`src/rtl/reaction_controller.sv`:
```
// Reaction-game sequencer: arms the delay, times the press, loads the score. Define REACTION_FALSE_START_EN to enable false-start detection.
// Latency: button edge to state/output change is 4 cycles (2 sync + 1 edge + 1 registered state); strobes are held TICK_DIV+1 cycles.
// Backpressure: none; the datapath must accept every strobe, which is stretched so at least one ms tick samples it.
module reaction_controller #(
  parameter int TICK_DIV   = 50000,
  parameter int MAX_MS     = 2000,
  parameter int SHOW_TICKS = 3000
) (
  input  logic        clk,
  input  logic        iReset,
  input  logic        iButton,
  input  logic        iCountComplete,
  input  logic [11:0] iUpCount,
  output logic        oStart_down_count,
  output logic        oStart_up_count,
  output logic        oLoad_score,
  output logic [1:0]  oScreen,
  output logic        oLamp,
  output logic        oFalse_start,
  output logic        oBusy
);

  localparam int SW = (SHOW_TICKS > 1) ? $clog2(SHOW_TICKS) : 1;

  typedef enum logic [2:0] {
    S_IDLE,
    S_ARM,
    S_WAIT,
    S_GO_ARM,
    S_MEASURE,
    S_LOAD,
`ifdef REACTION_FALSE_START_EN
    S_RESULT,
    S_FALSE
`else
    S_RESULT
`endif
  } state_t;

  state_t        r_state;
  state_t        w_next;
  logic          r_sync0, r_sync1, r_sync2, r_btn_rise;
  logic [16:0]   r_hold;
  logic [SW-1:0] r_show;
  logic          r_pressed;
  logic          w_hold_done, w_show_done, w_in_show;
  logic [1:0]    w_screen;
  logic          r_down, r_up, r_load, r_lamp, r_busy;
  logic [1:0]    r_screen;

  assign w_hold_done = (r_hold == 17'd0);
  assign w_show_done = w_hold_done && (r_show == SW'(SHOW_TICKS - 1));
`ifdef REACTION_FALSE_START_EN
  assign w_in_show = (r_state == S_RESULT) || (r_state == S_FALSE);
`else
  assign w_in_show = (r_state == S_RESULT);
`endif

  always_ff @(posedge clk or negedge iReset) begin
    if (!iReset) begin
      r_sync0    <= 1'b0;
      r_sync1    <= 1'b0;
      r_sync2    <= 1'b0;
      r_btn_rise <= 1'b0;
    end else begin
      r_sync0    <= iButton;
      r_sync1    <= r_sync0;
      r_sync2    <= r_sync1;
      r_btn_rise <= r_sync1 & ~r_sync2;
    end
  end

  always_comb begin
    w_next = r_state;
    case (r_state)
      S_IDLE:    if (r_btn_rise) w_next = S_ARM;
      // iCountComplete is stale while the down counter reloads, so ARM only watches its hold.
      S_ARM:     if (w_hold_done) w_next = S_WAIT;
      S_WAIT: begin
        if (iCountComplete) w_next = S_GO_ARM;
`ifdef REACTION_FALSE_START_EN
        else if (r_btn_rise) w_next = S_FALSE;
`endif
      end
      S_GO_ARM:  if (w_hold_done) w_next = (r_pressed || r_btn_rise) ? S_LOAD : S_MEASURE;
      S_MEASURE: begin
        if (r_btn_rise) w_next = S_LOAD;
        else if (iUpCount >= 12'(MAX_MS)) w_next = S_RESULT;
      end
      S_LOAD:    if (w_hold_done) w_next = S_RESULT;
      S_RESULT:  if (r_btn_rise || w_show_done) w_next = S_IDLE;
`ifdef REACTION_FALSE_START_EN
      S_FALSE:   if (r_btn_rise || w_show_done) w_next = S_IDLE;
`endif
      default:   w_next = S_IDLE;
    endcase
  end

  always_comb begin
    w_screen = 2'b11;
    case (w_next)
      S_IDLE:              w_screen = 2'b00;
      S_ARM, S_WAIT:       w_screen = 2'b01;
      S_GO_ARM, S_MEASURE: w_screen = 2'b10;
      default:             w_screen = 2'b11;
    endcase
  end

  // Hold counter doubles as the ms prescaler while a result screen is shown.
  always_ff @(posedge clk or negedge iReset) begin
    if (!iReset) begin
      r_state   <= S_IDLE;
      r_hold    <= 17'd0;
      r_show    <= '0;
      r_pressed <= 1'b0;
    end else begin
      r_state <= w_next;
      if (r_state != w_next) begin
        r_show    <= '0;
        r_pressed <= 1'b0;
`ifdef REACTION_FALSE_START_EN
        if (w_next == S_RESULT || w_next == S_FALSE) r_hold <= 17'(TICK_DIV - 1);
`else
        if (w_next == S_RESULT) r_hold <= 17'(TICK_DIV - 1);
`endif
        else r_hold <= 17'(TICK_DIV);
      end else begin
        if (r_state == S_GO_ARM && r_btn_rise) r_pressed <= 1'b1;
        if (!w_hold_done) begin
          r_hold <= r_hold - 1'b1;
        end else if (w_in_show) begin
          r_hold <= 17'(TICK_DIV - 1);
          r_show <= r_show + 1'b1;
        end
      end
    end
  end

  always_ff @(posedge clk or negedge iReset) begin
    if (!iReset) begin
      r_down   <= 1'b0;
      r_up     <= 1'b0;
      r_load   <= 1'b0;
      r_lamp   <= 1'b0;
      r_busy   <= 1'b0;
      r_screen <= 2'b00;
    end else begin
      r_down   <= (w_next == S_ARM);
      r_up     <= (w_next == S_GO_ARM);
      r_load   <= (w_next == S_LOAD);
      r_lamp   <= (w_next == S_GO_ARM) || (w_next == S_MEASURE);
      r_busy   <= (w_next != S_IDLE);
      r_screen <= w_screen;
    end
  end

`ifdef REACTION_FALSE_START_EN
  logic r_false;
  always_ff @(posedge clk or negedge iReset) begin
    if (!iReset) r_false <= 1'b0;
    else         r_false <= (w_next == S_FALSE);
  end
  assign oFalse_start = r_false;
`else
  assign oFalse_start = 1'b0;
`endif

  assign oStart_down_count = r_down;
  assign oStart_up_count   = r_up;
  assign oLoad_score       = r_load;
  assign oLamp             = r_lamp;
  assign oBusy             = r_busy;
  assign oScreen           = r_screen;

endmodule

```
`config.mk`:
```
export PLATFORM = asap7
export DESIGN_NAME = reaction_controller
export DESIGN_NICKNAME = d
export VERILOG_FILES = /design/src/rtl/reaction_controller.sv
export SDC_FILE = /design/constraint.sdc
export NUM_CORES = 1
export LEC_CHECK = 0
export ABC_AREA = 1
export BUFFER_PORTS_ARGS = -buffer_cell BUFx2_ASAP7_75t_R
export CORE_AREA = 1 1 10.5 11.7
export CORNER = BC
export CTS_BUF_LIST = BUFx2_ASAP7_75t_R
export DETAILED_ROUTE_END_ITERATION = 16
export DIE_AREA = 0 0 11.5 12.7
export GPL_TIMING_DRIVEN = 0
export PLACE_DENSITY = 0.65
export SYNTH_ARGS = -nofsm -noshare
export SYNTH_HDL_FRONTEND = slang
export SYNTH_SLANG_ARGS = --single-unit
```
`constraint.sdc`:
```
# times in ps, capacitances in fF
create_clock -name clk -period 400 [get_ports clk]
set_input_delay 20 -clock clk [delete_from_list [all_inputs] [get_ports clk]]
set_output_delay 20 -clock clk [all_outputs]
set_load 1 [all_outputs]
```
# Yosys cells after proc, flatten, opt, wreduce, memory -nomap -nowiden
# Cells that the tools add are included.
[word_totals]
register_bits = 44
input_bits = 16
word_cells = 69
[classes]
add_sub_neg = 2
order_cmp = 1
n_eq_ne = 15
n_mux = 20
bitwise_logic = 2
reduce_logical = 15
[op_table]
columns = ["cell", "n"]
rows = [
  ["17-bit 2-to-1 mux", 3],
  ["12-bit 2-to-1 mux", 3],
  ["3-bit 2-to-1 mux", 8],
  ["3-bit case mux with 7 select lines", 1],
  ["3-bit equality test (second input constant)", 6],
  ["17-bit zero test", 1],
  ["17-bit by 1-bit subtractor with 17-bit output (second input constant)", 1],
  ["12-bit by 1-bit adder with 12-bit output (second input constant)", 1],
  ["12-bit equality test (second input constant)", 1],
  ["3-bit by 2-bit equality test with 1-bit output (second input constant)", 4],
  ["12-bit by 11-bit greater-or-equal comparator with 1-bit output (second input constant)", 1],
  ["3-bit by 1-bit equality test with 1-bit output (second input constant)", 2],
  ["3-bit zero test", 2],
  ["2-bit case mux with 3 select lines", 1],
  ["2-bit nonzero test", 3],
  ["5-bit 2-to-1 mux", 1],
  ["2-bit OR reduction", 2],
  ["1-bit logical OR", 3],
  ["1-bit 2-to-1 mux", 3],
  ["3-bit by 1-bit != test with 1-bit output (second input constant)", 1],
  ["3-bit != test", 1],
  ["3-bit nonzero test", 1],
  ["1-bit logical AND", 2],
  ["2-bit AND reduction", 1],
  ["other kinds (2)", 2],
]

# Logic depth before layout (Yosys ltp)
# Gate-level depths: netlist of the first run.
[depth]
word_depth = 8
depth_mapped = 15
mapped_depth_nobuf = 13

# Least setup slack after synthesis of the first run
# No wires, ideal clock.
[synth_path]
kind = "reg-to-reg"
start = "register r_hold[0]"
end = "register r_show[0]"
setup_ps = 14.8
arrival_time_ps = 269.0
t_required_ps = 385.2
path_slack_ps = 116.2
path_stages_with_launch = 13
path_cell_list = "DFFASRHQNx1 -> NAND2x2 -> NOR2x2 -> NAND2x2 -> NOR2x2 -> NAND2x2 -> NAND2x2 -> NAND2x2 -> NOR3x2 -> AOI211x1 -> BUFx6f -> NAND2x2 -> NAND2x2"
[synth_via]
elab_chain_len = 8
[synth_rtl]
columns = ["element", "line_no", "rtl"]
rows = [
  ["start, declared", "43", "logic [16:0] r_hold;"],
  ["start signal, assigned", "124", "if (w_next == S_RESULT) r_hold <= 17'(TICK_DIV - 1);"],
  ["start signal, assigned", "126", "else r_hold <= 17'(TICK_DIV);"],
  ["start signal, assigned", "130", "r_hold <= r_hold - 1'b1;"],
  ["17-bit zero test (*)", "51", "assign w_hold_done = (r_hold == 17'd0);"],
  ["1-bit logical AND", "52", "assign w_show_done = w_hold_done && (r_show == SW'(SHOW_TICKS - 1));"],
  ["1-bit logical OR", "91", "S_RESULT: if (r_btn_rise || w_show_done) w_next = S_IDLE;"],
  ["3-bit 2-to-1 mux", "91", ""],
  ["3-bit case mux with 7 select lines", "75", "case (r_state)"],
  ["3-bit != test", "118", "if (r_state != w_next) begin"],
  ["2-bit nonzero test (no source line)", "-", ""],
  ["2-bit AND reduction (no source line)", "-", ""],
  ["end signal, assigned", "133", "r_show <= r_show + 1'b1;"],
  ["end, declared", "44", "logic [SW-1:0] r_show;"],
]
# Mark *: on every way between the ends. The rest lies on a longest branch, timed or not.
# A chain may end at the register's enable or synchronous reset.

# Worst setup path in the final report of the first run
# Ends and elaborated chain as after synthesis.

==> qor.yml, run 1 <==
timing:
  holdWs_ps: -0.700
  post-route-min-period_ps: 313
  setup_viol: 0
  period_share_pct: 78.2
  drv_slew: 0
  hold_viol: 1
  tns_ps: 0
  clock.fmax_ghz: 3.20
  rsz0062_at_grt: "no"
  tightest_slew_ps: 146
  relSlewSlack_pct: 54.4
  fin_skew_ps: 4.84
cells_and_area:
  multiInputGateArea_um2: 23.7
  areaGrowthSynthToFinish_pct: 14.3
  nets: 394
  regArea_um2: 16.7
  drive_above_1_share_pct: 30.3
  diodes: 0
  fillers: 538
routing:
  wl_m2_um: 230
  first_iter_violations: 54
  first_pass_iters: 2
  top_layer_used: "M5"
  wl_m3_um: 324
  wl_m4_um: 30
  viasPerCell: 5.44
  routed_wl_um: 605
  routedWlPerCell_um: 1.32
  num_vias: 2484
  drc: 0
  ant_nets: 0
critical_path:
  cp_top_family: "simple AND/OR/NAND/NOR gates"
  start_kind: "flip-flop"
  cp_common_cell: "NAND2x2"
  cp.required_ps: 428
  crit_path_top_delay_cell: "DFFASRHQNx1"
  cp_data_arrival_time_ps: 341
  crit_type: "flip-flop to flip-flop"
  reg2reg_depth: 12
  path_cells: "NAND2x2 -> NOR2x2 -> NAND2x2 -> NOR2x2 -> NAND2x2 -> NAND2x2 -> NAND2x2 -> NOR3x2 -> AOI211x1 -> BUFx6f -> NAND2x2 -> NAND2x2"
  crit_path_end_kind: "flip-flop"
  crit_buf_inv: 1
  cp.depth: 12
  cp_max_fo: 10
  rr_startpoint: "r_hold[0]"
  slowest_delay_ps: 56
  crit_start: "r_hold[0]"
clock_tree:
  cts_setup_buffers: 0
  cts.htree.levels: 2
  clkTransAtPathRegs_ps: 31
  cts_root_buf: "BUFx2"
  cts_resized: 0
  cts.sinks: 44
  cts_made_buffers: 5
  cts_tree: "done"
  holdBufCountCts: 3
  clock_path_buffers: 2
  worstSkewPairLatency_ps: 41
die:
  pin_count: 24
  die_x_um: 11.5
  coreArea_um2: 99.5
  die-area_um2: 146
  die_h_um: 12.7
  rows: 39
  start_util_pct: 43.8
status:
  status: "finished, violations left"
  violations: "hold timing"
power:
  peakVddDrop_v: 0.00160
  clkPwrFrac_pct: 38.4
  p_int_uw: 137
  combPwrFrac_pct: 6.1
  netSwitchingPower_uw: 64.7
  leakagePower_nw: 27.5
  power_density_nw_per_um2: 4050
  switching_share_pct: 32.0
  seqPwrFrac_pct: 55.6
synthesis:
  ys_async_sr_fraction_pct: 100
  synth.top_cell.area_share_pct: 38.2
  yosysTopAreaCell: "DFFASRHQNx1"
  syn_inst: 307
  synth_seq_area_share_pct: 38.2
  ys_seq_elements: 44
  ys.flop_type: "DFFASRHQNx1"
  syn-cell-area_um2: 43.6
  yosys_warnings: 1
  synth_most_common_cell: "INVx1"
  synthTopCellsByCount: "INVx1 (48), DFFASRHQNx1 (44), NAND2x2 (37)"
  synth.distinct_cells: 27
  syn_avg_cell_area_um2: 0.142
  synth.top_cells.by_area: "DFFASRHQNx1 (38%), NAND2x2 (12%), NOR2x1 (7.0%)"
global_route:
  grt_use_total_pct: 5.51
  grt_max_degree: 45
  grt_pass1_vias: 2551
  grt_pass1_wl_um: 1080
  grt_overflow: 0
place:
  routabilityCongestion: 0.527
  io_buffers: 18
  place_hpwl_um: 462
flow_run:
  drv_cap: 0
worst_hold_path:
  hp-class: "input pin to async pin"
-- final timing paths --
kind | to | slack [ps]
worst max-delay path | r_show[0] | 87
worst min-delay path | oStart_up_count | -0.7
worst max register to register | r_show[0] | 87
worst min register to register | r_sync1 | 33
max in group asynchronous | r_hold[3] | 368
min in group clk | r_sync0 | 12
-- logic make-up (layout without fill, tap and decap cells) --
kind of cell           count (synthesis)  after routing  share of synthesized area (%)
AO/OA/AOI/OAI                         33             33                           8.46
XOR/XNOR                              15             15                           5.52
buffers and inverters                 59             88                           7.22
flip-flops                            44             44                           38.2
other                                  2             45                          0.201
AND/OR/NAND/NOR                      154            154                           40.4
-- worst register-to-register path, stage delays in order, from the launching register on --
cell	delay, ps
DFFASRHQNx1	56
NAND2x2	20
NOR2x2	18
NAND2x2	25
NOR2x2	22
NAND2x2	20
NAND2x2	11
NAND2x2	15
NOR3x2	26
AOI211x1	34
BUFx6f	28
NAND2x2	16
NAND2x2	9
-- area by class of cell --
type	instances	area share [%]
flip-flops and latches	44	33.5
multi-input cells	202	47.5
well taps	78	4.56
clock inverters	2	0.263
tie cells	45	3.95
repair buffers	21	3.07
clock buffers	6	0.877
plain buffers	10	1.99
inverters	49	4.33
-- routing by layer --
| layer | track usage, % | up-vias |
|---|---|---|
| M7 | 0 | - |
| M6 | 0 | 0 |
| M5 | 1.65 | 0 |
| M4 | 1.49 | 21 |
| M3 | 12.1 | 69 |
| M2 | 11.6 | 1369 |
| M1 | - | 1025 |
-- per-stage QoR --
step	worst slack (ps)	cell area, um2	cells	util (%)	power (mW)
6_report	87.2	49.9	457	50.1	0.202
5_1_grt	74.5	49.9	457	50.1	0.209
4_1_cts	88.3	49.9	457	50.1	0.203
3_5_place_dp	94.5	49.1	446	49.3	0.128
3_3_place_gp	96.4	49.1	446	49.3	0.128
2_1_floorplan	116	45.5	350	-	0.121
-- sequential cells by signal (all words and copies together), names as in the netlist --
| name | count |
|---|---|
| oScreen | 2 |
| oLoad_score | 1 |
| r_state | 3 |
| r_sync1 | 1 |
| oStart_down_count | 1 |
| r_show | 12 |
| r_hold | 17 |
| r_btn_rise | 1 |
| oLamp | 1 |
| oBusy | 1 |
| r_sync0 | 1 |
| oStart_up_count | 1 |
| r_pressed | 1 |
| r_sync2 | 1 |
-- power groups by stage --
stage	combinational, mW	sequential [mW]	clock [mW]
after floorplan	0.00566	0.116	0
after detailed placement	0.0116	0.116	0
after global placement	0.0115	0.116	0
after CTS	0.0122	0.112	0.0789
final	0.0123	0.112	0.0776
after global routing	0.0132	0.112	0.0832
-- layout by cell type, fill, tap and decap left out --
cell type	netlist	layout
AND3x1	11	11
NAND2x2	37	37
AOI211x1	3	3
OAI21x1	5	5
AND4x1	1	1
OA21x2	1	1
NAND2x1	30	30
XNOR2x2	2	2
DFFASRHQNx1	44	44
NOR2x2	4	4
NOR3x1	16	16
TIELOx1	1	1
NAND3x1	2	2
INVx1	48	48
TIEHIx1	1	44
AOI21x1	12	12
AO21x1	11	11
NOR3x2	2	2
BUFx6f	3	3
INVx3	0	1
AO32x1	1	1
INVx2	1	2
NOR2x1	35	35
AND2x2	13	13
BUFx2	4	31
XOR2x2	13	13
BUFx3	3	3
OR2x2	3	3
No activity file was read; power rests on OpenSTA's default activity.
==> run 2, diff against run 1 <==
==> constraint.sdc (replaced) <==
# times in ps, capacitances in fF
create_clock -name clk -period 320 [get_ports clk]
set_input_delay 16 -clock clk [delete_from_list [all_inputs] [get_ports clk]]
set_output_delay 16 -clock clk [all_outputs]
set_load 1 [all_outputs]
==> qor.yml, run 2 (synthesis gave the netlist of run 1 again) <==
status:
  status: "completed"  # was finished, violations left
global_route:
  grt.m3_usage_pct: 12.1  # unchanged
  grt_overflow: 0  # unchanged
  grt_util_m2_pct: 11.6  # unchanged
  grt_pass1_wl_um: 1080  # unchanged
  grt_pass1_vias: 2551  # unchanged
  grt_use_total_pct: 5.51  # unchanged
  grt.m4_usage_pct: 1.49  # unchanged
  grt-busiest-layer: "M3"  # unchanged
  grt_max_degree: 45  # unchanged
clock_tree:
  cts.sinks: 44  # unchanged
  clock_path_buffers: 2  # unchanged
  clkTransAtPathRegs_ps: 31  # about the same
  cts.htree.levels: 2  # unchanged
  cts_made_buffers: 5  # unchanged
  cts_resized: 0  # unchanged
  cts_tree: "done"  # unchanged
  cts_root_buf: "BUFx2"  # unchanged
  worstSkewPairLatency_ps: 41  # about the same
critical_path:
  cp_data_arrival_time_ps: 329  # was 341 ps
  slowest_delay_ps: 56  # about the same
  reg2reg_depth: 12  # unchanged
  crit_path_end_kind: "flip-flop"  # unchanged
  start_kind: "flip-flop"  # unchanged
  cp_common_cell: "NAND2x2"  # unchanged
  cp.required_ps: 348  # was 428 ps
  cp_max_fo: 10  # unchanged
  path_cells: "NAND2x2 -> NOR2x2 -> NAND2x2 -> NOR2x2 -> NAND2x2 -> OAI21x1 -> OAI21x1 -> NAND2x2 -> AOI211x1 -> BUFx6f -> NAND2x2 -> NAND2x2"  # was NAND2x2 -> NOR2x2 -> NAND2x2 -> NOR2x2 -> NAND2x2 -> NAND2x2 -> NAND2x2 -> NOR3x2 -> AOI211x1 -> BUFx6f -> NAND2x2 -> NAND2x2
  crit_path_top_delay_cell: "DFFASRHQNx1"  # unchanged
  crit_type: "flip-flop to flip-flop"  # unchanged
cells_and_area:
  final_common_cell: "INVx1"  # unchanged
  areaGrowthSynthToFinish_pct: 15.8  # was 14.3%
  multiInputGateArea_um2: 23.7  # unchanged
  regArea_um2: 16.7  # unchanged
  final_util_pct: 50.8  # was 50.1%
  nets: 401  # was 394
  drive_above_1_share_pct: 31.6  # was 30.3%
  most-common-layout-cells: "INVx1 (48), DFFASRHQNx1 (44), TIEHIx1 (44)"  # unchanged
  instances_no_fill: 464  # was 457
  top_regs: "r_hold (17), r_show (12), r_state (3)"  # unchanged
  diodes: 0  # unchanged
  largest_register_ffs: 17  # unchanged
  fillers: 538  # unchanged
  regMostFlops: "r_hold"  # unchanged
routing:
  first_iter_violations: 52  # was 54
  drc: 0  # unchanged
  first_pass_iters: 2  # unchanged
  num_vias: 2506  # was 2,484
  ant_nets: 0  # unchanged
  routed_wl_um: 605  # unchanged
  viasPerCell: 5.40  # was 5.44
  routedWlPerCell_um: 1.30  # was 1.32 um
worst_hold_path:
  hp-class: "input pin to async pin"  # unchanged
timing:
  tightest_slew_ps: 147  # was 146 ps
  drv_slew: 0  # unchanged
  fin_skew_ps: 4.90  # was 4.84 ps
  tns_ps: 0  # unchanged
  rsz0062_at_grt: "no"  # unchanged
  period_share_pct: 94.3  # was 78.2%
  clock.fmax_ghz: 3.31  # was 3.20 GHz
  holdWs_ps: 6.85  # was -0.700 ps
  relSlewSlack_pct: 54.0  # was 54.4%
  post-route-min-period_ps: 302  # was 313 ps
  setup_viol: 0  # unchanged
  hold_viol: 0  # was 1
power:
  peakVddDrop_v: 0.00199  # was 0.00160 V
  leakagePower_nw: 28.3  # was 27.5 nW
  power_density_nw_per_um2: 5000  # was 4050 nW/um2
die:
  die_x_um: 11.5  # unchanged
  die-area_um2: 146  # unchanged
  die_h_um: 12.7  # unchanged
  coreArea_um2: 99.5  # unchanged
  pin_count: 24  # unchanged
  rows: 39  # unchanged
  start_util_pct: 43.8  # unchanged
place:
  routabilityCongestion: 0.527  # unchanged
  io_buffers: 18  # unchanged
  place_inst: 446  # unchanged
  place_hpwl_um: 462  # unchanged
flow_run:
  drv_cap: 0  # unchanged
==> run 2: cell types whose count changed in the layout (fill, tap and decap cells not counted) <==
cell    previous run  this run
BUFx2             31        32
BUFx3              3         8
BUFx6f             3         4
==> run 2: critical path, delay by kind of cell (launching register included) <==
family                 cells  cell delay [ps]
AO/OA/AOI/OAI              3               53
buffers and inverters      1               27
flip-flops                 1               56
AND/OR/NAND/NOR            8              141
==> run 2: layout make-up <==
cell class	instances	area share, %
multi-input combinational	202	46.9
sequential	44	33.0
tap	78	4.50
timing repair buffer	28	4.33
inverter	49	4.27
tie	45	3.90
buffer	10	1.96
clock buffer	6	0.866
clock inverter	2	0.260
==> run 2: metal layers <==
metal,wire length [um],up-vias
M5,19,0
M1,-,1039
M2,232,1375
M7,0,-
M6,0,0
M4,27,21
M3,325,71
==> run 2: metrics by stage <==
step	setup WS (ps)	total power, mW	area [um2]
4_1_cts	8.30	0.254	49.9
3_5_place_dp	14.5	0.159	49.1
6_report	18.3	0.253	50.5
2_1_floorplan	36.2	0.152	45.5
3_3_place_gp	16.4	0.159	49.1
5_1_grt	6.11	0.261	50.5
==> run 2: report_power, final <==
part / internal (mW) / total [mW] / leakage (nW) / switching, mW
Combinational: 0.00413 / 0.0156 / 23.0 / 0.0114
Clock: 0.0281 / 0.0966 / 0.342 / 0.0685
Sequential: 0.140 / 0.140 / 4.95 / 0.000668
==> run 2: what timing repair did <==
action / in CTS / in global routing
setup buffers: 0 / 6
hold buffers: 3 / 1
endpoints found under the hold margin: 1 / 6
setup endpoints to repair: 0 / 10
==> run 2: path summary, 6_finish.rpt <==
path / from / endpoint / slack [ps]
max: r_hold[0] / r_show[0] / 18
min reg2reg: r_sync0 / r_sync1 / 33
max reg2reg: r_hold[0] / r_show[0] / 18
min in group clk: iButton / r_sync0 / 8
max in group asynchronous: iReset / r_hold[9] / 279
min: iReset / oStart_up_count / 7
